## src/rtl/l15_data_ram_arbiter_pkg.sv

```systemverilog
// Shared types and width helpers for the L1.5 data RAM arbiter.
// Build option: L15_DATA_INIT_EN enables the post-reset zero-fill sequencer.
package l15_data_arb_pkg;

   typedef enum logic {
      INIT = 1'b0,
      RUN  = 1'b1
   } arb_state_e;

   // Index width that stays legal (>=1 bit) for a count of n items.
   function automatic int unsigned idx_width(input int unsigned n);
      return (n <= 1) ? 1 : $clog2(n);
   endfunction

endpackage

```

## src/rtl/l15_data_ram_arbiter_if.sv

```systemverilog
// Requester, refill and RAM-side signals of the L1.5 data RAM arbiter.
interface l15_data_ram_arbiter_if #(
   parameter int unsigned NB_READERS = 4,
   parameter int unsigned DATA_WIDTH = 128,
   parameter int unsigned ADDR_WIDTH = 6
);
   localparam int unsigned BE_W = DATA_WIDTH / 8;

   logic [NB_READERS-1:0]                 rd_req_i;
   logic [NB_READERS-1:0][ADDR_WIDTH-1:0] rd_addr_i;
   logic [NB_READERS-1:0]                 rd_gnt_o;
   logic [NB_READERS-1:0]                 rd_rvalid_o;
   logic [DATA_WIDTH-1:0]                 rd_rdata_o;
   logic                                  wr_req_i;
   logic [ADDR_WIDTH-1:0]                 wr_addr_i;
   logic [DATA_WIDTH-1:0]                 wr_data_i;
   logic [BE_W-1:0]                       wr_be_i;
   logic                                  wr_gnt_o;
   logic                                  ram_req_o;
   logic                                  ram_write_o;
   logic [ADDR_WIDTH-1:0]                 ram_addr_o;
   logic [DATA_WIDTH-1:0]                 ram_wdata_o;
   logic [BE_W-1:0]                       ram_be_o;
   logic [DATA_WIDTH-1:0]                 ram_rdata_i;
   logic                                  init_done_o;

   // Arbiter side.
   modport slave (
      input  rd_req_i, rd_addr_i, wr_req_i, wr_addr_i, wr_data_i, wr_be_i, ram_rdata_i,
      output rd_gnt_o, rd_rvalid_o, rd_rdata_o, wr_gnt_o,
             ram_req_o, ram_write_o, ram_addr_o, ram_wdata_o, ram_be_o, init_done_o
   );

   // Requesters plus RAM wrapper side.
   modport master (
      output rd_req_i, rd_addr_i, wr_req_i, wr_addr_i, wr_data_i, wr_be_i, ram_rdata_i,
      input  rd_gnt_o, rd_rvalid_o, rd_rdata_o, wr_gnt_o,
             ram_req_o, ram_write_o, ram_addr_o, ram_wdata_o, ram_be_o, init_done_o
   );

endinterface

```

## src/rtl/l15_data_ram_arbiter_rr_picker.sv

```systemverilog
// Combinational round-robin pick: first set request at or above ptr_i, wrapping.
module l15_rr_picker
   import l15_data_arb_pkg::*;
#(
   parameter int unsigned N = 4
) (
   input  logic [N-1:0]              req_i,
   input  logic [idx_width(N)-1:0]   ptr_i,
   output logic [N-1:0]              gnt_o,
   output logic [idx_width(N)-1:0]   idx_o,
   output logic                      valid_o
);
   localparam int unsigned PW = idx_width(N);

   always_comb begin
      logic [PW-1:0] k;
      gnt_o   = '0;
      idx_o   = '0;
      valid_o = 1'b0;
      k       = '0;
      for (int unsigned i = 0; i < N; i++) begin
         k = PW'((32'(ptr_i) + i) % N);
         if (!valid_o && req_i[k]) begin
            gnt_o[k] = 1'b1;
            idx_o    = k;
            valid_o  = 1'b1;
         end
      end
   end

endmodule

```

## src/rtl/l15_data_ram_arbiter.sv

```systemverilog
// Single-port L1.5 data RAM arbiter: bounded-priority refill writes, round-robin reads.
// Build option: L15_DATA_INIT_EN adds a post-reset zero-fill of the whole RAM.
module l15_data_ram_arbiter
   import l15_data_arb_pkg::*;
#(
   parameter int unsigned NB_READERS   = 4,
   parameter int unsigned DATA_WIDTH   = 128,
   parameter int unsigned ADDR_WIDTH   = 6,
   parameter int unsigned MAX_WR_BURST = 4
) (
   input  logic                  clk,
   input  logic                  rst,
   l15_data_ram_arbiter_if.slave bus
);
   localparam int unsigned PTR_W = idx_width(NB_READERS);
   localparam int unsigned CNT_W = idx_width(MAX_WR_BURST + 1);

   logic [PTR_W-1:0]      rr_ptr_q, rr_ptr_d;
   logic [CNT_W-1:0]      wr_cnt_q, wr_cnt_d;
   logic [NB_READERS-1:0] rvalid_q, rvalid_d;
   logic [NB_READERS-1:0] pick_gnt;
   logic [PTR_W-1:0]      pick_idx;
   logic                  pick_valid;
   logic                  run_c;
   logic                  wr_win_c;

`ifdef L15_DATA_INIT_EN
   arb_state_e            state_q, state_d;
   logic [ADDR_WIDTH-1:0] init_addr_q, init_addr_d;
`endif

   l15_rr_picker #(.N(NB_READERS)) u_rr_picker (
      .req_i   (bus.rd_req_i),
      .ptr_i   (rr_ptr_q),
      .gnt_o   (pick_gnt),
      .idx_o   (pick_idx),
      .valid_o (pick_valid)
   );

   assign bus.rd_rvalid_o = rvalid_q;
   assign bus.rd_rdata_o  = bus.ram_rdata_i;

   // Next-state and RAM port drive; everything is forced idle while rst is high.
   always_comb begin
      rr_ptr_d        = rr_ptr_q;
      wr_cnt_d        = wr_cnt_q;
      rvalid_d        = '0;
      run_c           = 1'b0;
      wr_win_c        = 1'b0;
      bus.rd_gnt_o    = '0;
      bus.wr_gnt_o    = 1'b0;
      bus.ram_req_o   = 1'b0;
      bus.ram_write_o = 1'b0;
      bus.ram_addr_o  = '0;
      bus.ram_wdata_o = '0;
      bus.ram_be_o    = '0;
      bus.init_done_o = 1'b1;
`ifdef L15_DATA_INIT_EN
      state_d         = state_q;
      init_addr_d     = init_addr_q;
      bus.init_done_o = (state_q == RUN);
      run_c           = !rst && (state_q == RUN);
      if (!rst && (state_q == INIT)) begin
         bus.ram_req_o   = 1'b1;
         bus.ram_write_o = 1'b1;
         bus.ram_addr_o  = init_addr_q;
         bus.ram_be_o    = '1;
         init_addr_d     = init_addr_q + ADDR_WIDTH'(1);
         if (init_addr_q == '1) begin
            state_d = RUN;
         end
      end
`else
      run_c = !rst;
`endif
      if (run_c) begin
         // A pending read only blocks the refill once the burst budget is spent.
         wr_win_c = bus.wr_req_i && !(pick_valid && (wr_cnt_q == CNT_W'(MAX_WR_BURST)));
         if (wr_win_c) begin
            bus.wr_gnt_o    = 1'b1;
            bus.ram_req_o   = 1'b1;
            bus.ram_write_o = 1'b1;
            bus.ram_addr_o  = bus.wr_addr_i;
            bus.ram_wdata_o = bus.wr_data_i;
            bus.ram_be_o    = bus.wr_be_i;
         end else if (pick_valid) begin
            bus.rd_gnt_o   = pick_gnt;
            bus.ram_req_o  = 1'b1;
            bus.ram_addr_o = bus.rd_addr_i[pick_idx];
            rvalid_d       = pick_gnt;
            rr_ptr_d       = (32'(pick_idx) == NB_READERS - 1) ? '0 : pick_idx + PTR_W'(1);
         end
         if (!pick_valid || !wr_win_c) begin
            wr_cnt_d = '0;
         end else if (wr_cnt_q != CNT_W'(MAX_WR_BURST)) begin
            wr_cnt_d = wr_cnt_q + CNT_W'(1);
         end
      end
   end

   always_ff @(posedge clk or posedge rst) begin
      if (rst) begin
         rr_ptr_q <= '0;
         wr_cnt_q <= '0;
         rvalid_q <= '0;
      end else begin
         rr_ptr_q <= rr_ptr_d;
         wr_cnt_q <= wr_cnt_d;
         rvalid_q <= rvalid_d;
      end
   end

`ifdef L15_DATA_INIT_EN
   always_ff @(posedge clk or posedge rst) begin
      if (rst) begin
         state_q     <= INIT;
         init_addr_q <= '0;
      end else begin
         state_q     <= state_d;
         init_addr_q <= init_addr_d;
      end
   end
`endif

endmodule

```

## src/flat_wrapper.sv

```systemverilog
// flat-port wrapper written by rule: the top's interface ports become plain ports
module l15_data_ram_arbiter_flat import l15_data_arb_pkg::*;
#(
   parameter int unsigned NB_READERS   = 4,
   parameter int unsigned DATA_WIDTH   = 128,
   parameter int unsigned ADDR_WIDTH   = 6,
   parameter int unsigned MAX_WR_BURST = 4
)
  (clk, rst, bus_rd_req_i, bus_rd_addr_i, bus_wr_req_i, bus_wr_addr_i, bus_wr_data_i, bus_wr_be_i, bus_ram_rdata_i, bus_rd_gnt_o, bus_rd_rvalid_o, bus_rd_rdata_o, bus_wr_gnt_o, bus_ram_req_o, bus_ram_write_o, bus_ram_addr_o, bus_ram_wdata_o, bus_ram_be_o, bus_init_done_o);
  l15_data_ram_arbiter_if #(.NB_READERS(NB_READERS), .DATA_WIDTH(DATA_WIDTH), .ADDR_WIDTH(ADDR_WIDTH)) bus_i ();
  input  logic clk;
  input  logic rst;
  input wire logic [$bits(bus_i.rd_req_i)-1:0] bus_rd_req_i;
  input wire logic [$bits(bus_i.rd_addr_i)-1:0] bus_rd_addr_i;
  input wire logic [$bits(bus_i.wr_req_i)-1:0] bus_wr_req_i;
  input wire logic [$bits(bus_i.wr_addr_i)-1:0] bus_wr_addr_i;
  input wire logic [$bits(bus_i.wr_data_i)-1:0] bus_wr_data_i;
  input wire logic [$bits(bus_i.wr_be_i)-1:0] bus_wr_be_i;
  input wire logic [$bits(bus_i.ram_rdata_i)-1:0] bus_ram_rdata_i;
  output wire logic [$bits(bus_i.rd_gnt_o)-1:0] bus_rd_gnt_o;
  output wire logic [$bits(bus_i.rd_rvalid_o)-1:0] bus_rd_rvalid_o;
  output wire logic [$bits(bus_i.rd_rdata_o)-1:0] bus_rd_rdata_o;
  output wire logic [$bits(bus_i.wr_gnt_o)-1:0] bus_wr_gnt_o;
  output wire logic [$bits(bus_i.ram_req_o)-1:0] bus_ram_req_o;
  output wire logic [$bits(bus_i.ram_write_o)-1:0] bus_ram_write_o;
  output wire logic [$bits(bus_i.ram_addr_o)-1:0] bus_ram_addr_o;
  output wire logic [$bits(bus_i.ram_wdata_o)-1:0] bus_ram_wdata_o;
  output wire logic [$bits(bus_i.ram_be_o)-1:0] bus_ram_be_o;
  output wire logic [$bits(bus_i.init_done_o)-1:0] bus_init_done_o;
  assign bus_i.rd_req_i = bus_rd_req_i;
  assign bus_i.rd_addr_i = bus_rd_addr_i;
  assign bus_i.wr_req_i = bus_wr_req_i;
  assign bus_i.wr_addr_i = bus_wr_addr_i;
  assign bus_i.wr_data_i = bus_wr_data_i;
  assign bus_i.wr_be_i = bus_wr_be_i;
  assign bus_i.ram_rdata_i = bus_ram_rdata_i;
  assign bus_rd_gnt_o = bus_i.rd_gnt_o;
  assign bus_rd_rvalid_o = bus_i.rd_rvalid_o;
  assign bus_rd_rdata_o = bus_i.rd_rdata_o;
  assign bus_wr_gnt_o = bus_i.wr_gnt_o;
  assign bus_ram_req_o = bus_i.ram_req_o;
  assign bus_ram_write_o = bus_i.ram_write_o;
  assign bus_ram_addr_o = bus_i.ram_addr_o;
  assign bus_ram_wdata_o = bus_i.ram_wdata_o;
  assign bus_ram_be_o = bus_i.ram_be_o;
  assign bus_init_done_o = bus_i.init_done_o;
  l15_data_ram_arbiter #(.NB_READERS(NB_READERS), .DATA_WIDTH(DATA_WIDTH), .ADDR_WIDTH(ADDR_WIDTH), .MAX_WR_BURST(MAX_WR_BURST)) u_core (.clk(clk), .rst(rst), .bus(bus_i));
endmodule
```

## config.mk

```make
export PLATFORM = ihp-sg13g2
export DESIGN_NAME = l15_data_ram_arbiter_flat
export DESIGN_NICKNAME = d
export VERILOG_FILES = /design/src/rtl/l15_data_ram_arbiter_pkg.sv /design/src/rtl/l15_data_ram_arbiter_if.sv /design/src/rtl/l15_data_ram_arbiter_rr_picker.sv /design/src/rtl/l15_data_ram_arbiter.sv /design/src/flat_wrapper.sv
export SDC_FILE = /design/constraint.sdc
export NUM_CORES = 1
export LEC_CHECK = 0
export ABC_AREA = 1
export ABC_CLOCK_PERIOD_IN_PS = 1670
export BUFFER_PORTS_ARGS = -buffer_cell sg13g2_buf_2
export CORE_AREA = 22 22 185 188
export CTS_CLUSTER_DIAMETER = 30
export DETAILED_ROUTE_END_ITERATION = 6
export DIE_AREA = 0 0 207 210
export PLACE_DENSITY_LB_ADDON = 0.05
export SETUP_SLACK_MARGIN = 0.3
export SLEW_MARGIN = 20
export SYNTH_ARGS = -nofsm -noshare
export SYNTH_HDL_FRONTEND = slang
export SYNTH_SLANG_ARGS = --single-unit
export TNS_END_PERCENT = 50
```

## constraint.sdc

```tcl
create_clock -name clk -period 1.67 [get_ports clk]
set_clock_uncertainty 0.1 [all_clocks]
set_input_delay 0.2505 -clock clk [delete_from_list [all_inputs] [get_ports clk]]
set_output_delay 0.2505 -clock clk [all_outputs]
set_load 0.1 [all_outputs]
```

==> results of run 1 <==
[what timing repair did]
item                       4_1_cts  5_1_grt
setup endpoints to repair      164      164
gates resized for setup        127       76
setup buffers                   32       12
pin swaps                       30       15
[cell usage after synthesis, drive strengths merged]
library cell | instances | area [µm²]
xor2 | 2 | 29.0
xnor2 | 2 | 29.0
tiehi | 1 | 7.26
nor2b | 144 | 1520
nor2 | 21 | 171
buf | 151 | 1240
a21oi | 7 | 63.5
and3 | 1 | 12.7
inv | 19 | 111
nand3 | 36 | 327
nand2 | 64 | 483
nor3 | 5 | 45.4
o21ai | 4 | 36.3
dfrbpq | 9 | 441
nand4 | 2 | 21.8
[metal layers]
| metal | up-vias | GRT usage | wire (µm) |
|---|---|---|---|
| Metal1 | 1965 | - | - |
| Metal2 | 1882 | 0.261 | 20000 |
| Metal3 | 161 | 0.142 | 13600 |
| Metal4 | 2 | 0.0161 | 1300 |
| Metal5 | - | 0 | 91 |
[cells by family after synthesis]
logic type / Yosys count
AOI/OAI and AO/OA: 11
xor gates and xnor gates: 4
buffers and inverters: 170
DFF: 9
other: 1
and+or+nand+nor: 273
[power groups by stage]
stage,registers [mW],clock network (mW),logic (mW)
finish,0.461,0.191,5.46
global route,0.469,0.202,5.73
CTS,0.462,0.194,5.10
detailed placement,0.462,0,4.62
global placement,0.460,0,4.58
floorplan,0.531,0,2.88
[worst max-delay path by stage]
| stage | start | endpoint | depth (start not counted) |
|---|---|---|---|
| floorplan | u_core.rr_ptr_q[0] | bus_ram_be_o[12] | 12 |
| global placement | bus_rd_req_i[1] | bus_rd_gnt_o[3] | 13 |
| detailed placement | bus_rd_req_i[2] | bus_ram_addr_o[5] | 13 |
| CTS | u_core.rr_ptr_q[0] | bus_ram_addr_o[1] | 14 |
| global route | u_core.rr_ptr_q[0] | bus_ram_addr_o[0] | 14 |
| finish | u_core.rr_ptr_q[0] | bus_ram_addr_o[0] | 14 |
[per-stage QoR]
| step | utilization | hold slack (ns) | setup TNS [ns] | instance area (µm²) |
|---|---|---|---|---|
| 6_report | 0.569 | 0.222 | -26.92 | 15000 |
| 5_1_grt | 0.569 | 0.245 | -43.38 | 15000 |
| 4_1_cts | 0.537 | 0.225 | -26.57 | 14200 |
| 3_5_place_dp | 0.497 | 0.217 | -16.09 | 13200 |
| 3_3_place_gp | 0.497 | 0.200 | -13.73 | 13200 |
| 2_1_floorplan | - | 0.188 | -85.83 | 4630 |
[worst reg2reg max path: stages (launching register included)]
cell      delay [ns]
dfrbpq_2        0.24
xnor2_1         0.12
buf_2           0.12
nand2_2         0.07
nand2_2         0.07
buf_1           0.07
buf_1           0.06
buf_1           0.07
buf_1           0.06
buf_1           0.06
buf_1           0.06
nand4_1         0.08
nand3_1         0.07
nand2_2         0.08
buf_1           0.08
nand3_1         0.04
[layout by cell type (no fill, tap or decap), types with 4 or more instances in the layout]
master	count
nand2_2	28
o21ai_1	4
buf_16	184
nor2b_2	144
nand2_1	36
buf_8	24
nor2_2	14
dfrbpq_1	8
inv_1	12
inv_2	5
nor2_1	7
a21oi_1	6
buf_2	204
nand3_1	36
buf_1	64
[final cells by class]
class	count	area, µm²
clock inverter	1	5.44
sequential	9	443
tie	1	7.26
multi-input combinational	288	3180
inverter	19	129
fill	1360	11400
timing repair buffer	476	11200
clock buffer	3	70.8
[sequential cells by signal (all words and copies together) (netlist names)]
name                    cells
u_core.bus.rd_rvalid_o      4
u_core.rr_ptr_q             2
u_core.wr_cnt_q             3
==> results.cfg, run 1 <==
[clock_tree]
cts_buffers = 3
root_buffer = buf_8
htreeDepth = 1
clkLatencyLatePin_ns = 0.12
cts.clk_slew.worst_paths_ns = 0.03
cts_buffer_depth = 2
cts-hold-fix-buffers = 0
clock-sinks = 9
cts_tree = built

[sta]
max_freq_ghz = 0.523
tightest_slew_ns = 0.219
slew_headroom = 0.913
drv_slew = 0
grt_setup_unrepaired = true
drv_fanout = 0
layout_min_cycle_time_ns = 1.91
final_hold_viol_count = 0
final-setup-viol-count = 156
timing.final.ws_setup_ns = -0.242
fin_crit_sh = 1.14

[placement]
dp_slack_ns = -0.191
port_buffers = 341
gp_congestion = 0.660
dp_cells = 749
hpwl_um = 31700

[min_path]
hold_start = u_core.wr_cnt_q[0]
hold_end = u_core.wr_cnt_q[0]
hp-class = reg -> reg
min_delay_path_depth = 2

[global_routing]
antenna_found_initial = 0
grt_use_total = 0.101
grt_overflow = 0
grt_pass1_vias = 4321
grt_pass1_wl_um = 44800
grt_start_max_net_pins = 9

[layout]
drive_gt1_frac = 0.769
fin_nets = 1107
layout.cells.non_filler = 797
antenna_cells = 0
syn_to_final_growth_pct = 231

[detailed_routing]
remaining_drc_errors = 0
ant_nets = 0
wirelength_um = 34900
drtIter0Drc = 144
firstDrtPassIters = 4
viasPerCell = 5.03
vias = 4010
wl_per_cell_um = 43.8

[logic_synthesis]
syn_area_per_cell_um2 = 9.71
synth_compound_area_frac = 0.0220
synth_comb_area_leader = simple AND/OR/NAND/NOR gates
synth-simple-area-share = 0.568
muxShareOfSynthArea = 0
synth-seq-cells = 9
synthesis.nets = 777
syn-instance-count = 468
synthDistinctLibCells = 23
synth_xor_area_frac = 0.0128
syn_area_um2 = 4550
ys_warn_count = 1
yosysSeqAreaShare = 0.0970

[critical_path]
end_kind = primary output
crit_family = simple AND/OR/NAND/NOR gates
ff2ff_path_depth = 15
startpoint_type = flip-flop
r2r_start = u_core.rr_ptr_q[0]
reg2reg_slack_ns = 0.10
r2r_end = u_core.rr_ptr_q[1]
max_stage_delay_ns = 0.24
crit_buf_inv = 5
path_class = reg -> out
crit_required_ns = 1.32
slowest_stage = dfrbpq_2
crit_chain = buf_2 -> nor2_2 -> nor2_2 -> nor2_2 -> buf_2 -> o21ai_1 -> buf_1 -> nand2_2 -> buf_2 -> nand2_1 -> nand3_1 -> nand3_1 -> nand2_2 -> buf_16
arrival_ns = 1.56
cp_max_fo = 8

[floorplan]
rows = 43
ios = 599
die_y_um = 210
initial_core_util = 0.172
dieArea_um2 = 43500
design.core.area_um2 = 26400
nWellTaps = 0
die_w_um = 207

[pwr]
vdd_drop_max_uv = 17800
swShare = 0.474
leakagePower_nw = 1010
power_density_nw_per_um2 = 406
clockPowerShare = 0.031
intPower_mw = 3.21
power_frac_comb = 0.893
finalPower_mw = 6.11
seqPwrFrac = 0.075
power_switching_mw = 2.89

[job]
drv_cap = 0

[status]
violations = negative setup slack
status = finished with violations
(Power assumes the default switching activity.)
==> inputs of run 2 (changes only) <==
--- a/config.mk
+++ b/config.mk
@@ -8,3 +8,3 @@
 export ABC_AREA = 1
-export ABC_CLOCK_PERIOD_IN_PS = 1670
+export ABC_CLOCK_PERIOD_IN_PS = 1900
 export BUFFER_PORTS_ARGS = -buffer_cell sg13g2_buf_2
==> constraint.sdc (replaced) <==
create_clock -name clk -period 1.9 [get_ports clk]
set_clock_uncertainty 0.1 [all_clocks]
set_input_delay 0.285 -clock clk [delete_from_list [all_inputs] [get_ports clk]]
set_output_delay 0.285 -clock clk [all_outputs]
set_load 0.02 [all_outputs]
==> results.cfg, run 2 (synthesis gave the netlist of run 1 again) <==
[status]
status = finished with violations
violations = negative setup slack

[layout]
final_cell_mix = 275 x buf_2, 84 x nor2b_2, 66 x buf_8, 60 x nor2b_1, 48 x nand2_1
seqCellArea_um2 = 443
layout_commonest_cell = buf_2
syn_to_final_growth_pct = 90.1
fin_area_um2 = 8640
drive_gt1_frac = 0.688
largest_reg_flops = 4
antenna_cells = 0
fin_nets = 1043
fillCellCount = 1866
multi_input_area_um2 = 2910

[pwr]
power_switching_mw = 1.35
seqPwrFrac = 0.131
leakagePower_nw = 1190
clockPowerShare = 0.055
power_frac_comb = 0.814
power_density_nw_per_um2 = 357
intPower_mw = 1.74
vdd_drop_max_uv = 5180
swShare = 0.436

[sta]
drv_fanout = 0
drv_slew = 0
final_hold_viol_count = 0
slew_headroom = 0.926
final-setup-viol-count = 3
timing.final.ws_setup_ns = -0.0158
fin_crit_sh = 1.01
holdWs_ns = 0.221
tightest_slew_ns = 0.185
fin_setup_tns_ns = -0.0314
grt_setup_unrepaired = true
max_freq_ghz = 0.522
layout_min_cycle_time_ns = 1.92

[min_path]
hp-class = reg -> reg
min_delay_path_depth = 2

[detailed_routing]
ant_nets = 0
route.metal4.wl_um = 1120
metal2_length_um = 12800
firstDrtPassIters = 4
vias = 3635
viasPerCell = 4.96
dr_wl_metal3_um = 17300
wirelength_um = 31300
wl_per_cell_um = 42.7
remaining_drc_errors = 0
drtIter0Drc = 128

[placement]
gp_congestion = 0.740
placed_area_um2 = 6910
port_buffers = 341
hpwl_um = 28500

[floorplan]
design.core.area_um2 = 26400
ios = 599
die_w_um = 207
dieArea_um2 = 43500
die_y_um = 210
initial_core_util = 0.172
rows = 43
nWellTaps = 0

[global_routing]
grt_pass1_wl_um = 39900
grt_start_max_net_pins = 9
grt_overflow = 0
antenna_found_initial = 0
grt_use_total = 0.0899
grt_pass1_vias = 4020

[clock_tree]
clock-sinks = 9
htreeDepth = 1
cts.clk_slew.worst_paths_ns = 0.02
cts_buffers = 3
clkLatencyLatePin_ns = 0.12
cts_buffer_depth = 2
cts_tree = built
root_buffer = buf_8

[critical_path]
path_class = reg -> out
cp_max_fo = 8
crit_required_ns = 1.51
ff2ff_path_depth = 12
arrival_ns = 1.53
end_kind = primary output
startpoint_type = flip-flop

[job]
drv_cap = 0
## run 2: repair_timing
action	4_1_cts	5_1_grt
setup buffers	7	10
resized for setup	102	86
endpoints found under the hold margin	0	0
endpoints found under the setup margin	157	159
pin swaps	18	12
gates cloned	0	0
hold buffers	0	0
## run 2: path summary, 6_finish.rpt
check / from / end / slack [ns]
setup reg to reg: u_core.rr_ptr_q[0] / u_core.wr_cnt_q[0] / 0.40
hold reg to reg: u_core.wr_cnt_q[0] / u_core.wr_cnt_q[0] / 0.22
hold / removal: u_core.wr_cnt_q[0] / u_core.wr_cnt_q[0] / 0.22
max in group asynchronous: rst / u_core.bus.rd_rvalid_o[1] / 1.03
setup / recovery: u_core.rr_ptr_q[0] / bus_ram_wdata_o[97] / -0.02
min in group asynchronous: rst / u_core.wr_cnt_q[0] / 0.42
## run 2: critical path: stages (launching register included)
cell,delay [ns]
dfrbpq_2,0.23
buf_2,0.10
nor2_2,0.08
nor2_2,0.05
nor2_2,0.10
nand2_2,0.10
nand3_1,0.07
nand2_2,0.06
nor2_2,0.10
inv_4,0.09
buf_8,0.11
buf_4,0.10
nor2b_2,0.09
buf_8,0.10
## run 2: stage by stage
stage               cells  utilization  worst slack (ns)  power [mW]
floorplan             468            -             0.250        1.71
global placement      712        0.261            0.0490        2.41
detailed placement    712        0.261            0.0208        2.38
CTS                   723        0.294         -0.000225        2.88
global route          733        0.327            -0.151        3.32
finish                733        0.327           -0.0158        3.09
## run 2: power groups by stage
stage	clock [mW]	sequential [mW]	combinational, mW
floorplan	0	0.402	1.31
finish	0.169	0.404	2.51
CTS	0.172	0.405	2.30
detailed placement	0	0.406	1.98
global placement	0	0.407	2.01
global route	0.182	0.412	2.73
## run 2: layout make-up
cell class,count,area share
clock buffers,3,0.00819
tie cells,1,0.000840
inverters,19,0.0137
multi-input cells,288,0.337
flip-flops and latches,9,0.0512
clock inverters,1,0.000630
repair buffers,412,0.589
## run 2: per-layer routing
metal	share of wire	up-vias	track usage
Metal1	-	1835	-
Metal2	0.41	1698	0.159
Metal3	0.55	96	0.183
Metal4	0.036	6	0.0129
Metal5	0.0045	-	0.00170
==> inputs of run 3 (changes only) <==
- ABC_AREA: 1 -> unset
- CORE_AREA: 22 22 185 188 -> 18 18 187 190
- DIE_AREA: 0 0 207 210 -> 0 0 205 208
==> results.cfg, run 3 <==
[status]
status = completed

[logic_synthesis]
yosysMostFrequentCell = and2_1
synth-simple-area-share = 0.395
muxShareOfSynthArea = 0.0613
synth_compound_area_frac = 0.0716
syn_area_per_cell_um2 = 9.94
yosysSeqAreaShare = 0.110
synth_top_area_frac = 0.324
yosysTopAreaCell = and2_1
synthesis.nets = 714
ys_warn_count = 1
synth_xor_area_frac = 0
syn-instance-count = 405
synthDistinctLibCells = 24
synth_comb_area_leader = simple AND/OR/NAND/NOR gates
synth_common_cells = 144 x and2_1, 130 x buf_1, 33 x inv_1
synth-seq-cells = 9
ys_top_cells_by_area = and2_1 32%, buf_1 23%, dfrbpq_1 11%
syn_area_um2 = 4030
synthFlopType = dfrbpq_1

[detailed_routing]
drtIter0Drc = 150
ant_nets = 0
wl_per_cell_um = 35.7
dr_wl_metal3_um = 11000
firstDrtPassIters = 4
remaining_drc_errors = 0
viasPerCell = 4.90
vias = 3277
route.metal4.wl_um = 552
metal2_length_um = 12400
wirelength_um = 23900

[floorplan]
nWellTaps = 0
ios = 599
dieArea_um2 = 42600
die_w_um = 205
die_y_um = 208
rows = 45
initial_core_util = 0.140
design.core.area_um2 = 28700

[clock_tree]
htreeDepth = 1
cts_tree = built
clock-sinks = 9
cts_buffer_depth = 2
cts.clk_slew.worst_paths_ns = 0.03
root_buffer = buf_8
cts_buffers = 3
clkLatencyLatePin_ns = 0.12
cts-hold-fix-buffers = 0

[layout]
seqCellArea_um2 = 445
drive_gt1_frac = 0.622
fillCellCount = 1924
multi_input_area_um2 = 2180
final_cell_mix = 242 x buf_2, 132 x and2_1, 117 x buf_8, 31 x inv_1, 31 x buf_16
fin_nets = 979
post-route-util = 0.326
layout.cells.non_filler = 669
fin_area_um2 = 9350
layout_commonest_cell = buf_2
antenna_cells = 0
syn_to_final_growth_pct = 132
largest_reg_flops = 4

[sta]
max_freq_ghz = 0.575
drv_slew = 0
tightest_slew_ns = 0.271
fin_setup_tns_ns = 0
timing.final.ws_setup_ns = 0.162
holdWs_ns = 0.218
grt_setup_unrepaired = true
final-setup-viol-count = 0
drv_fanout = 0
slew_headroom = 0.892
final_hold_viol_count = 0
layout_min_cycle_time_ns = 1.74
fin_crit_sh = 0.915

[placement]
port_buffers = 341
dp_cells = 637
hpwl_um = 21100
placed_area_um2 = 6190
dp_slack_ns = -0.00519
gp_congestion = 0.566

[critical_path]
r2r_end = u_core.bus.rd_rvalid_o[3]
crit_chain = buf_16 -> buf_16 -> buf_8 -> a21o_1 -> a21oi_2 -> o21ai_1 -> buf_8 -> mux4_1 -> o21ai_1 -> buf_2
slowest_stage = mux4_1
reg2reg_slack_ns = 0.25
startpoint_type = input pin
path_class = in -> out
max_stage_delay_ns = 0.21
arrival_ns = 1.35
crit_required_ns = 1.51
r2r_start = u_core.rr_ptr_q[1]
cp_max_fo = 3
end_kind = primary output
critPathLaunch = bus_rd_req_i[0]
ff2ff_path_depth = 13

[pwr]
power_density_nw_per_um2 = 163
finalPower_mw = 1.53
leakagePower_nw = 1340
vdd_drop_max_uv = 1200

[min_path]
hp-class = reg -> reg
min_delay_path_depth = 2
hold_end = u_core.wr_cnt_q[2]
hold_start = u_core.wr_cnt_q[2]

[global_routing]
grt_pass1_wl_um = 31500
grt_use_total = 0.0693
grt_start_max_net_pins = 9
grt_pass1_vias = 3350
antenna_found_initial = 0
grt_overflow = 0

[job]
drv_cap = 0
## run 3: cell count changes in the layout (fill, tap and decap cells not counted), moves of 11 or more
cell     previous run  this run
and2_2              0        12
nand3_1            36         0
buf_8              66       117
buf_4              36         1
o21ai_1             4        17
nor2b_2            84         0
and2_1              0       132
nand2_1            48        13
inv_1              16        31
nor2_2             11         0
nor2b_1            60         2
nand2_2            16         1
buf_2             275       242
buf_16              8        31
## run 3: worst max-delay path: cells and delay by family
family	cells	cell delay, ns
AOI/OAI and AO/OA	4	0.41
muxes	1	0.21
buffers and inverters	5	0.44
## run 3: what timing repair did
action                     in CTS  in global routing
setup endpoints to repair     153                156
gates resized for setup       157                 96
pin swaps                      57                 54
cloned                          0                  0
setup buffers                  21                  7
## run 3: power breakdown
part           internal, mW  switching [mW]
logic                 0.653           0.386
registers             0.295          0.0209
clock network         0.118          0.0522
## run 3: worst max-delay path by stage
stage,endpoint,depth (start not counted)
after floorplan,bus_ram_addr_o[0],6
after global placement,bus_ram_addr_o[5],9
after detailed placement,bus_ram_wdata_o[91],10
after CTS,bus_ram_addr_o[5],9
after global routing,bus_ram_be_o[7],10
final,bus_ram_addr_o[2],10
## run 3: cell families after synthesis
kind of cell	count (synthesis)
mux	7
flops	9
other cells	1
compound gates	29
buf+inv	182
simple gates	177
## run 3: area by class of cell
cell class,instances,area share
tie cells,1,0.000776
clock inverters,1,0.000582
multi-input cells,213,0.233
flip-flops and latches,9,0.0475
inverters,33,0.0198
repair buffers,409,0.691
clock buffers,3,0.00757
## run 3: layer usage
layer | vias to the layer above | GRT usage | part of all wire
Metal1 | 1648 | - | -
Metal2 | 1525 | 0.165 | 0.52
Metal3 | 100 | 0.113 | 0.46
Metal4 | 4 | 0.00543 | 0.023
Metal5 | - | 0 | 0.00050
